### src/rtl/result_dump_unit.sv
// result_dump_unit: after halt, streams a RAM window then the register bank over a valid/ready port
module result_dump_unit #(
  parameter int DATA_W    = 32,
  parameter int ADDR_W    = 16,
  parameter int RAM_BASE  = 0,
  parameter int RAM_WORDS = 8,
  parameter int NREGS     = 8
) (
  input  logic              clk1,
  input  logic              start,
  input  logic              halt,
  output logic              mem_rd,
  output logic [ADDR_W-1:0] mem_addr,
  input  logic [DATA_W-1:0] mem_data,
  output logic              reg_rd,
  output logic [2:0]        reg_sel,
  input  logic [DATA_W-1:0] reg_data,
  output logic [DATA_W-1:0] dout,
  output logic              dout_src,
  output logic [ADDR_W-1:0] dout_idx,
  output logic              dout_valid,
  input  logic              dout_ready,
  output logic              dout_last,
  output logic              busy,
  output logic              done
);
  typedef enum logic [2:0] {S_IDLE, S_RAM, S_REG, S_DRAIN, S_DONE} state_t;
  localparam logic [ADDR_W-1:0] RAM_LAST = ADDR_W'(RAM_WORDS - 1);
  localparam logic [ADDR_W-1:0] REG_LAST = ADDR_W'(NREGS - 1);
  localparam logic [2:0]        SEL_LAST = 3'(NREGS - 1);
  state_t            r_state, w_next;
  logic              r_halt_q;
  logic [ADDR_W-1:0] r_ram_cnt;
  logic [2:0]        r_reg_cnt;
  logic              r_pend_v, r_pend_src;
  logic [ADDR_W-1:0] r_pend_idx;
  logic [DATA_W-1:0] r_fd [2];
  logic              r_fs [2];
  logic [ADDR_W-1:0] r_fi [2];
  logic              r_fl [2];
  logic              r_rp, r_wp;
  logic [1:0]        r_occ;
  logic              w_pop, w_credit, w_head_last;
  assign dout_valid  = r_occ != 2'd0;
  assign w_pop       = dout_valid && dout_ready;
  assign w_head_last = r_fl[r_rp];
  assign w_credit    = 3'(r_occ) + 3'(r_pend_v) - 3'(w_pop) < 3'd2;
  assign busy        = r_state inside {S_RAM, S_REG, S_DRAIN};
  assign done        = r_state == S_DONE;
  assign mem_addr    = mem_rd ? ADDR_W'(RAM_BASE) + r_ram_cnt : '0;
  assign reg_sel     = reg_rd ? r_reg_cnt : 3'd0;
  assign dout        = dout_valid ? r_fd[r_rp] : '0;
  assign dout_src    = dout_valid && r_fs[r_rp];
  assign dout_idx    = dout_valid ? r_fi[r_rp] : '0;
  assign dout_last   = dout_valid && w_head_last;
  // next state and read strobes; a read issues only while the FIFO has room for it
  always_comb begin
    w_next = r_state;
    mem_rd = 1'b0;
    reg_rd = 1'b0;
    case (r_state)
      S_IDLE:  w_next = (halt && !r_halt_q) ? S_RAM : S_IDLE;
      S_RAM: begin
        mem_rd = w_credit;
        w_next = (w_credit && r_ram_cnt == RAM_LAST) ? S_REG : S_RAM;
      end
      S_REG: begin
        reg_rd = w_credit;
        w_next = (w_credit && r_reg_cnt == SEL_LAST) ? S_DRAIN : S_REG;
      end
      S_DRAIN: w_next = (w_pop && w_head_last) ? S_DONE : S_DRAIN;
      S_DONE:  w_next = halt ? S_DONE : S_IDLE;
      default: w_next = S_IDLE;
    endcase
  end
  // control state: FSM, halt edge detect, issue counters, in-flight read and FIFO pointers
  always_ff @(posedge clk1 or posedge start) begin
    if (start) begin
      r_state    <= S_IDLE;
      r_halt_q   <= 1'b0;
      r_ram_cnt  <= '0;
      r_reg_cnt  <= 3'd0;
      r_pend_v   <= 1'b0;
      r_pend_src <= 1'b0;
      r_pend_idx <= '0;
      r_rp       <= 1'b0;
      r_wp       <= 1'b0;
      r_occ      <= 2'd0;
    end else begin
      r_state    <= w_next;
      r_halt_q   <= halt;
      r_ram_cnt  <= mem_rd ? (r_ram_cnt == RAM_LAST ? '0 : r_ram_cnt + 1'b1) : r_ram_cnt;
      r_reg_cnt  <= reg_rd ? (r_reg_cnt == SEL_LAST ? 3'd0 : r_reg_cnt + 3'd1) : r_reg_cnt;
      r_pend_v   <= mem_rd || reg_rd;
      r_pend_src <= reg_rd;
      r_pend_idx <= reg_rd ? ADDR_W'(r_reg_cnt) : r_ram_cnt;
      r_rp       <= r_rp ^ w_pop;
      r_wp       <= r_wp ^ r_pend_v;
      r_occ      <= r_occ + 2'(r_pend_v) - 2'(w_pop);
    end
  end
  // FIFO storage: the word returned for last cycle's strobe is captured with its tag
  always_ff @(posedge clk1) begin
    if (r_pend_v) begin
      r_fd[r_wp] <= r_pend_src ? reg_data : mem_data;
      r_fs[r_wp] <= r_pend_src;
      r_fi[r_wp] <= r_pend_idx;
      r_fl[r_wp] <= r_pend_src && r_pend_idx == REG_LAST;
    end
  end
endmodule

### config.mk
export PLATFORM = asap7
export DESIGN_NAME = result_dump_unit
export DESIGN_NICKNAME = d
export VERILOG_FILES = /design/src/rtl/result_dump_unit.sv
export SDC_FILE = /design/constraint.sdc
export NUM_CORES = 1
export LEC_CHECK = 0
export ABC_CLOCK_PERIOD_IN_PS = 650
export BUFFER_PORTS_ARGS = -buffer_cell BUFx2_ASAP7_75t_R
export CAP_MARGIN = 20
export CORE_MARGIN = 1.2
export CORE_UTILIZATION = 40
export CORNER = BC
export DETAILED_ROUTE_END_ITERATION = 10
export GPL_ROUTABILITY_DRIVEN = 0
export HOLD_SLACK_MARGIN = 5.0
export PLACE_DENSITY = 0.6
export SETUP_SLACK_MARGIN = 30.0
export SYNTH_ARGS = -nofsm -noshare
export SYNTH_HDL_FRONTEND = slang
export SYNTH_SLANG_ARGS = --single-unit
### constraint.sdc
# times in ps, capacitances in fF
create_clock -name clk1 -period 650 [get_ports clk1]
set_input_delay 130 -clock clk1 [delete_from_list [all_inputs] [get_ports clk1]]
set_output_delay 130 -clock clk1 [all_outputs]
set_load 5 [all_outputs]
==> results of run 1 <==
-- where the power goes --
part / internal, mW / total (mW) / switching, mW
clock: 0.191 / 0.339 / 0.149
combinational: 0.549 / 1.17 / 0.620
sequential: 0.604 / 0.742 / 0.139
total: 1.34 / 2.25 / 0.907
-- cell type report --
| class | count | area [um^2] | area share |
|---|---|---|---|
| Multi-Input combinational cell | 483 | 47.78 | 0.4025 |
| Sequential cell | 145 | 46.22 | 0.3893 |
| Timing Repair Buffer | 149 | 11.36 | 0.09568 |
| Clock buffer | 21 | 4.170 | 0.03513 |
| Tap cell | 116 | 3.383 | 0.02849 |
| Inverter | 63 | 2.756 | 0.02321 |
| Tie cell | 45 | 1.968 | 0.01658 |
| Clock inverter | 11 | 1.079 | 0.009089 |
-- cells in the final DEF, fill, tap and decap left out, types with 10 or more instances in the layout --
cell type,count
OR3x1,10
TIEHIx1,45
AOI21x1,20
DFFASRHQNx1,45
AND3x1,17
OA21x2,89
NAND2x1,138
AND2x2,39
NOR2x1,33
XOR2x2,14
BUFx10,16
AO21x1,36
OA211x2,50
DFFHQNx1,100
INVx1,63
BUFx2,142
-- cell families after synthesis --
kind of cell,after synthesis,synth area share
simple gates,264,0.2333
buf+inv,121,0.07105
other cells,1,0.0004323
compound gates,198,0.2051
flops,145,0.4568
xor+xnor,21,0.03329
-- sequential cells by signal (all words and copies together) (netlist names) --
| register | flops |
|---|---|
| r_pend_v | 1 |
| r_halt_q | 1 |
| r_pend_src | 1 |
| r_wp | 1 |
| r_state | 3 |
| r_occ | 2 |
| r_fs | 2 |
| r_fl | 2 |
| r_fi | 32 |
| r_reg_cnt | 3 |
| r_ram_cnt | 16 |
| r_pend_idx | 16 |
| r_rp | 1 |
| r_fd | 64 |
-- final timing paths --
path	from	to	slack (ps)
worst max-delay path	dout_ready	mem_addr[3]	214
worst min-delay path	r_fi[0][15]	r_fi[0][15]	37
worst max register to register	r_pend_v	r_fl[0]	283
worst min register to register	r_fi[0][15]	r_fi[0][15]	37
max in group asynchronous	start	r_ram_cnt[3]	519
min in group asynchronous	start	r_ram_cnt[8]	93
-- critical path, delay by kind of cell --
family          cells  cell delay, ps
buf+inv             3              60
compound gates      2              41
simple gates        2              69
-- stage by stage --
stage,instances,worst slack [ps],hold slack [ps],utilization
6_report,1033,213.9,36.52,0.4791
5_1_grt,1033,204.6,37.24,0.4791
4_1_cts,1033,214.6,36.82,0.4791
3_5_place_dp,1001,215.5,36.58,0.4579
3_3_place_gp,999,217.2,36.26,0.4559
2_1_floorplan,794,232.9,35.52,-
-- routing by layer --
metal | vias up | global-route usage
M1 | 2727 | -
M2 | 3712 | 0.1685
M5 | 0 | 0.02271
M4 | 81 | 0.02666
M7 | - | 0
M3 | 296 | 0.1351
M6 | 0 | 0
==> flow_metrics.tcl, run 1 <==
set metrics [dict create \
    status "completed" \
    setup_tns_ps 0 \
    crit_type "in -> out" \
    fmax_ghz 2.293 \
    synth-seq-cells 145 \
    cts_root_buf "BUFx4" \
    syn_avg_cell_area_um2 0.1349 \
    leakage_nw 67.91 \
    postSynth.asyncResetShare 0.3103 \
    endpoint_kind "output pin" \
    power_density_nw_per_um2 18960 \
    grt_max_degree 101 \
    ant_nets 0 \
    finalWirelength_mm 1.959 \
    die_x_um 18.30 \
    first_global_vias 6326 \
    vias 6816 \
    gr-total-overflow 0 \
    numClockSinks 145 \
    synth_top_area_frac 0.2882 \
    syn_to_final_growth_pct 17.34 \
    finalPower_mw 2.251 \
    cpMaxStageDelayCell "OR2x2" \
    num-nets-final 972 \
    setup_viol 0 \
    clk_path_buf_depth 2 \
    viasPerCell 6.598 \
    path_clk_slew_ps 12 \
    drcViolationCount 0 \
    synthFlopType "DFFHQNx1" \
    die_area_um2 335.0 \
    crit_path_frequent_cell "BUFx2" \
    synth.distinct_cells 28 \
    tritoncts "built" \
    hpwl_mm 1.322 \
    yosysTopAreaCell "DFFHQNx1" \
    hold_buffers 0 \
    critPathLaunchType "input port" \
    htree_levels 4 \
    synthTopCellsByCount "NAND2x1 (139), DFFHQNx1 (100), OA21x2 (89)" \
    portBuffers 141 \
    path_max_fanout 20 \
    worst_clock_skew_ps 4.743 \
    wl_m4_um 131 \
    yosysWarnings 1 \
    yosysMostFrequentCell "NAND2x1" \
    vdd_ir_drop_max_uv 4891 \
    wl_m2_um 856 \
    postCtsResizedCells 0 \
    placed_cell_area_um2 113.5 \
    die_y_um 18.30 \
    num_rows 58 \
    start_util 0.4083 \
    grt_pass1_wl_mm 3.176 \
    cap_violations 0 \
    cts-buffers-inserted 17 \
    crit_required_ps 520 \
    tightest_slew_ps 287.8 \
    hp-class "reg -> reg" \
    drv_slew 0 \
    syn_inst 750 \
    min_path_cells 1 \
    drive_gt1_frac 0.4209 \
    rsz0062_at_grt "false" \
    hold_viol_final 0 \
    timing.final.crit_share 0.6709 \
    syn_area_um2 101.2 \
    crit_arrival_ps 306 \
    crit_chain "BUFx2, OA21x2, AOI21x1, OR2x2, INVx1, AND2x2, BUFx2" \
    diodes 0 \
    firstDrtPassIters 4 \
    grt_use_total 0.07183 \
    synth_area_leaders "DFFHQNx1 (29%), DFFASRHQNx1 (17%), NAND2x1 (12%), OA21x2 (9.0%), OA211x2 (5.8%)" \
    cts_setup_buffers 0 \
    wire_per_inst_um 1.896 \
    reg2reg_depth 5 \
    max_stage_delay_ps 49 \
    coreArea_um2 247.8 \
    ys_seq_area_frac 0.4568 \
    slew_headroom 0.1007 \
    route.top_layer_used "M5" \
    final.min_clock_period_ps 436.1 \
    clk_latency_ps 63 \
    finish.instance_area_um2 118.7 \
    drt-initial-drc-count 150 \
    wl_m3_um 901 \
    fill_cells 1350 \
    io_pins 142 \
]
Note: power is estimated with default switching activity, not from simulation.
==> run 2: changes to the inputs <==
- ABC_CLOCK_PERIOD_IN_PS: 650 -> 360
- PLACE_DENSITY: 0.6 -> 0.62
- clock period: 650 -> 360 ps (I/O delays scaled with it)
==> run 2 against run 1 <==
Against the previous run: setup slack lost 170 ps; register-to-register slack got worse by 170 ps; die area unchanged; utilization is 1.0 points higher; critical endpoint is now mem_addr[10].
==> flow_metrics.tcl, run 2 (synthesis results as in run 1) <==
set metrics [dict create \
    grt_max_degree 63 \
    dp_worst_setup_slack_ps 54.95 \
    setup_tns_ps 0 \
    wire_per_inst_um 1.867 \
    finish.instance_area_um2 121.2 \
    htree_levels 4 \
    cts-buffers-inserted 17 \
    diodes 0 \
    tightest_slew_ps 128.0 \
    path_max_fanout 14 \
    fin_cells 1051 \
    fin_ws_ps 41.69 \
    worst_clock_skew_ps 5.647 \
    die_x_um 18.30 \
    num_rows 58 \
    regArea_um2 46.22 \
    place_inst 1008 \
    utilization 0.4892 \
    vias 6848 \
    placed_cell_area_um2 114.1 \
    endpoint_kind "output pin" \
    vdd_ir_drop_max_uv 8850 \
    first_global_vias 6341 \
    path_clk_slew_ps 12 \
    syn_to_final_growth_pct 19.81 \
    finalWirelength_mm 1.962 \
    cts_root_buf "BUFx4" \
    gr-total-overflow 0 \
    coreArea_um2 247.8 \
    die_y_um 18.30 \
    portBuffers 141 \
    status "completed" \
    hold_viol_final 0 \
    die_area_um2 335.0 \
    firstDrtPassIters 3 \
    start_util 0.4083 \
    grt_pass1_wl_mm 3.125 \
    power_density_nw_per_um2 34290 \
    drt-initial-drc-count 121 \
    drv_slew 0 \
    largest_register_ff_count 64 \
    mostFrequentLayoutCells "BUFx2 (141), NAND2x1 (137), DFFHQNx1 (100)" \
    fill_cells 1300 \
    clk_path_buf_depth 2 \
    final.min_clock_period_ps 318.3 \
    critPathLaunchType "register" \
    viasPerCell 6.516 \
    hpwl_mm 1.348 \
    min_path_cells 1 \
    io_pins 142 \
    numClockSinks 145 \
    multi_input_area_um2 48.06 \
    crit_required_ps 288 \
    crit_type "reg -> out" \
    clk_latency_ps 64 \
    fmax_ghz 3.142 \
    hold_buffers 0 \
    timing.final.crit_share 0.8842 \
    drive_gt1_frac 0.4342 \
    largestRegisters "r_fd x64, r_fi x32" \
    ant_nets 0 \
    leakage_nw 70.92 \
    rsz0062_at_grt "false" \
    drcViolationCount 0 \
    grt_use_total 0.07071 \
    final_common_cell "BUFx2" \
    cap_violations 0 \
    crit_arrival_ps 246 \
    slew_headroom 0.6001 \
    num-nets-final 990 \
    hp-class "in -> reg" \
    reg2reg_depth 3 \
    setup_viol 0 \
    tritoncts "built" \
    top_register "r_fd" \
]
-- run 2: cell count changes in the layout (fill, tap and decap cells not counted), moves of 2 or more --
cell / previous run / this run
INVx4: 5 / 0
INVx3: 0 / 4
BUFx4f: 0 / 2
BUFx24: 1 / 4
INVx5: 4 / 0
INVx2: 0 / 2
BUFx3: 5 / 22
-- run 2: worst max-delay path, cell delays in order, from the launching register on --
cell	delay [ps]
DFFASRHQNx1	50
INVx1	18
OR3x2	34
OR2x6	25
BUFx6f	20
NOR2x1	10
BUFx2	21
-- run 2: final timing paths --
kind	slack, ps	end	start
worst max register to register	110	r_fd[0][26]	r_wp
worst max-delay path	42	mem_addr[10]	r_state[2]
max in group asynchronous	288	r_pend_v	start
worst min register to register	37	r_fi[0][15]	r_fi[0][15]
min in group asynchronous	33	r_ram_cnt[7]	start
worst min-delay path	9	r_halt_q	halt
-- run 2: final cells by class --
| class | count | share of cell area |
|---|---|---|
| multi-input combinational | 484 | 0.3964 |
| sequential | 145 | 0.3813 |
| timing repair buffer | 166 | 0.1067 |
| clock buffer | 23 | 0.04246 |
| tap | 116 | 0.02790 |
| inverter | 63 | 0.02273 |
| tie | 45 | 0.01624 |
| clock inverter | 9 | 0.006255 |
-- run 2: layer usage --
| metal | track usage | wire length (um) |
|---|---|---|
| M2 | 0.1648 | 852 |
| M3 | 0.1343 | 916 |
| M4 | 0.02701 | 126 |
| M5 | 0.02104 | 67 |
| M6 | 0 | 0 |
| M7 | 0 | 0 |
-- run 2: stage by stage --
stage | total power, mW | hold WS (ps)
after floorplan | 3.097 | 35.52
after global placement | 3.475 | 36.26
after detailed placement | 3.480 | 36.59
after CTS | 4.164 | 8.231
after global routing | 4.303 | 5.654
final | 4.156 | 8.583
-- run 2: what timing repair did --
item / CTS / global route
pin swaps: 0 / 1
cloned: 0 / 1
setup buffers: 0 / 10
endpoints found under the setup margin: 14 / 48
resized for setup: 3 / 3
-- run 2: report_power, final --
part / switching (mW) / total (mW) / leakage [nW] / internal (mW)
registers: 0.250 / 1.34 / 19.9 / 1.09
clock network: 0.260 / 0.679 / 5.53 / 0.420
logic: 1.13 / 2.14 / 45.5 / 1.00
total: 1.64 / 4.16 / 70.9 / 2.51
==> run 3: changes to the inputs <==
==> constraint.sdc (replaced) <==
# times in ps, capacitances in fF
create_clock -name clk1 -period 360 [get_ports clk1]
set_input_delay 108 -clock clk1 [delete_from_list [all_inputs] [get_ports clk1]]
set_output_delay 108 -clock clk1 [all_outputs]
set_load 5 [all_outputs]
==> run 3 against run 2 <==
Against the previous run: setup slack lost 14 ps; clock power is essentially flat; via count grew 1.0%; sequential cell count is the same; sequential share of layout area shrank 1.7 points; clock-buffer cell count is the same; largest cell class unchanged; sequential power is essentially flat; final area grew 4.6%; register-to-register slack is essentially flat; highest routed layer unchanged; critical endpoint is now reg_sel[0]; power grew 6.3%.
==> flow_metrics.tcl, run 3 (synthesis results as in run 1) <==
set metrics [dict create \
    portBuffers 141 \
    path_max_fanout 6 \
    final_common_cell "NAND2x1" \
    vdd_ir_drop_max_uv 8900 \
    io_pins 142 \
    die_area_um2 335.0 \
    cp-endpoint "reg_sel[0]" \
    hp-start "r_fi[0][11]" \
    drt-initial-drc-count 132 \
    wl_m4_um 124 \
    timing.rr.start "r_ram_cnt[0]" \
    coreArea_um2 247.8 \
    drcViolationCount 0 \
    drv_slew 0 \
    power_density_nw_per_um2 34850 \
    crit_start "dout_ready" \
    first_global_vias 6480 \
    reg2reg_setup_slack_ps 111 \
    wl_m3_um 975 \
    clk_path_buf_depth 2 \
    rsz0062_at_grt "true" \
    tritoncts "built" \
    crit_type "in -> out" \
    htree_levels 4 \
    cts_root_buf "BUFx4" \
    timing.hold.ws_ps 36.74 \
    worstReg2RegEnd "r_ram_cnt[15]" \
    power.share.clock 0.153 \
    setup_tns_ps 0 \
    grt_use_total 0.07239 \
    intPower_mw 2.697 \
    cap_violations 0 \
    wl_m2_um 830 \
    die_x_um 18.30 \
    firstDrtPassIters 4 \
    cts-buffers-inserted 17 \
    num-nets-final 1009 \
    die_y_um 18.30 \
    hold_buffers 0 \
    worst_clock_skew_ps 3.680 \
    crit_required_ps 252 \
    hpwl_mm 1.364 \
    gr-total-overflow 0 \
    mostFrequentLayoutCells "NAND2x1 (137), BUFx2 (103), DFFHQNx1 (100)" \
    hold_viol_final 0 \
    num_rows 58 \
    vias 6917 \
    p_sw_mw 1.722 \
    top_register "r_fd" \
    status "completed" \
    hp-class "reg -> reg" \
    reg2reg_depth 5 \
    viasPerCell 6.464 \
    grt_pass1_wl_mm 3.201 \
    tightest_slew_ps 118.6 \
    fill_cells 1327 \
    regArea_um2 46.22 \
    critPathLaunchType "input port" \
    pwr-share-seq 0.301 \
    endpoint_kind "output pin" \
    largest_register_ff_count 64 \
    diodes 0 \
    drive_gt1_frac 0.4644 \
    multi_input_area_um2 48.87 \
    timing.final.crit_share 0.9233 \
    finalWirelength_mm 2.018 \
    path_clk_slew_ps 11 \
    start_util 0.4083 \
    crit_arrival_ps 224 \
    slew_headroom 0.6295 \
    grt_max_degree 59 \
    ant_nets 0 \
    syn_to_final_growth_pct 25.33 \
    p_comb_frac 0.546 \
    setup_viol 0 \
    netSwitchingFraction 0.3896 \
    largestRegisters "r_fd x64, r_fi x32" \
    wire_per_inst_um 1.886 \
    clk_latency_ps 62 \
    leakage_nw 76.82 \
    numClockSinks 145 \
    fmax_ghz 3.008 \
    final.min_clock_period_ps 332.4 \
]
-- run 3: cell count changes in the layout (fill, tap and decap cells not counted), sizes merged --
cell / change
BUF: +20
OR4: -1
-- run 3: worst min path at each step --
stage                  end  slack, ps  cells past startpoint
6_report       r_fi[0][11]         37                      1
5_1_grt         r_fi[0][5]         38                      1
4_1_cts        r_fi[0][14]         37                      1
3_5_place_dp    r_fi[0][6]         37                      1
3_3_place_gp    r_fi[0][4]         36                      1
2_1_floorplan  r_fi[0][10]         36                      1
-- run 3: layout make-up --
type,count,area share
well taps,116,0.02668
tie cells,45,0.01552
flip-flops and latches,145,0.3645
clock inverters,9,0.006324
clock buffers,23,0.03990
inverters,63,0.02219
multi-input cells,483,0.3854
repair buffers,186,0.1395
-- run 3: worst max-delay path, cell delays in order --
cell	delay (ps)
BUFx12f	10
AO21x1	16
AOI21x1	14
OR4x1	31
BUFx6f	18
NOR2x2	10
BUFx6f	15
-- run 3: power groups by stage --
stage          clock network, mW  logic [mW]  registers [mW]
6_report                   0.676        2.41            1.33
5_1_grt                    0.704        2.52            1.35
4_1_cts                    0.684        2.29            1.33
3_5_place_dp                   0        2.16            1.36
3_3_place_gp                   0        2.15            1.36
2_1_floorplan                  0        1.84            1.30
-- run 3: timing repair --
| item | CTS | global route |
|---|---|---|
| endpoints found under the setup margin | 67 | 62 |
| resized for setup | 61 | 69 |
| setup buffers | 16 | 2 |
| gates cloned | 1 | 5 |
| endpoints found under the hold margin | 0 | 0 |
| pin swaps | 7 | 7 |
-- run 3: metrics by stage --
step / cells / setup WS, ps / power (mW) / utilization / area, um^2
after detailed placement: 1014 / 7.403 / 3.514 / 0.4650 / 115.2
after CTS: 1063 / 26.99 / 4.300 / 0.5021 / 124.4
after global routing: 1070 / 20.14 / 4.573 / 0.5118 / 126.8
final: 1070 / 27.60 / 4.419 / 0.5118 / 126.8
after global placement: 1014 / 8.834 / 3.506 / 0.4650 / 115.2
after floorplan: 794 / 28.99 / 3.142 / - / 104.4
-- run 3: routing by layer --
layer  GRT usage  vias to the layer above  part of all wire
M1             -                     2801                 -
M2        0.1613                     3752              0.41
M3        0.1431                      269              0.48
M4       0.02321                       95             0.061
M5       0.02699                        0             0.044
M6             0                        0                 0
M7             0                        -                 0
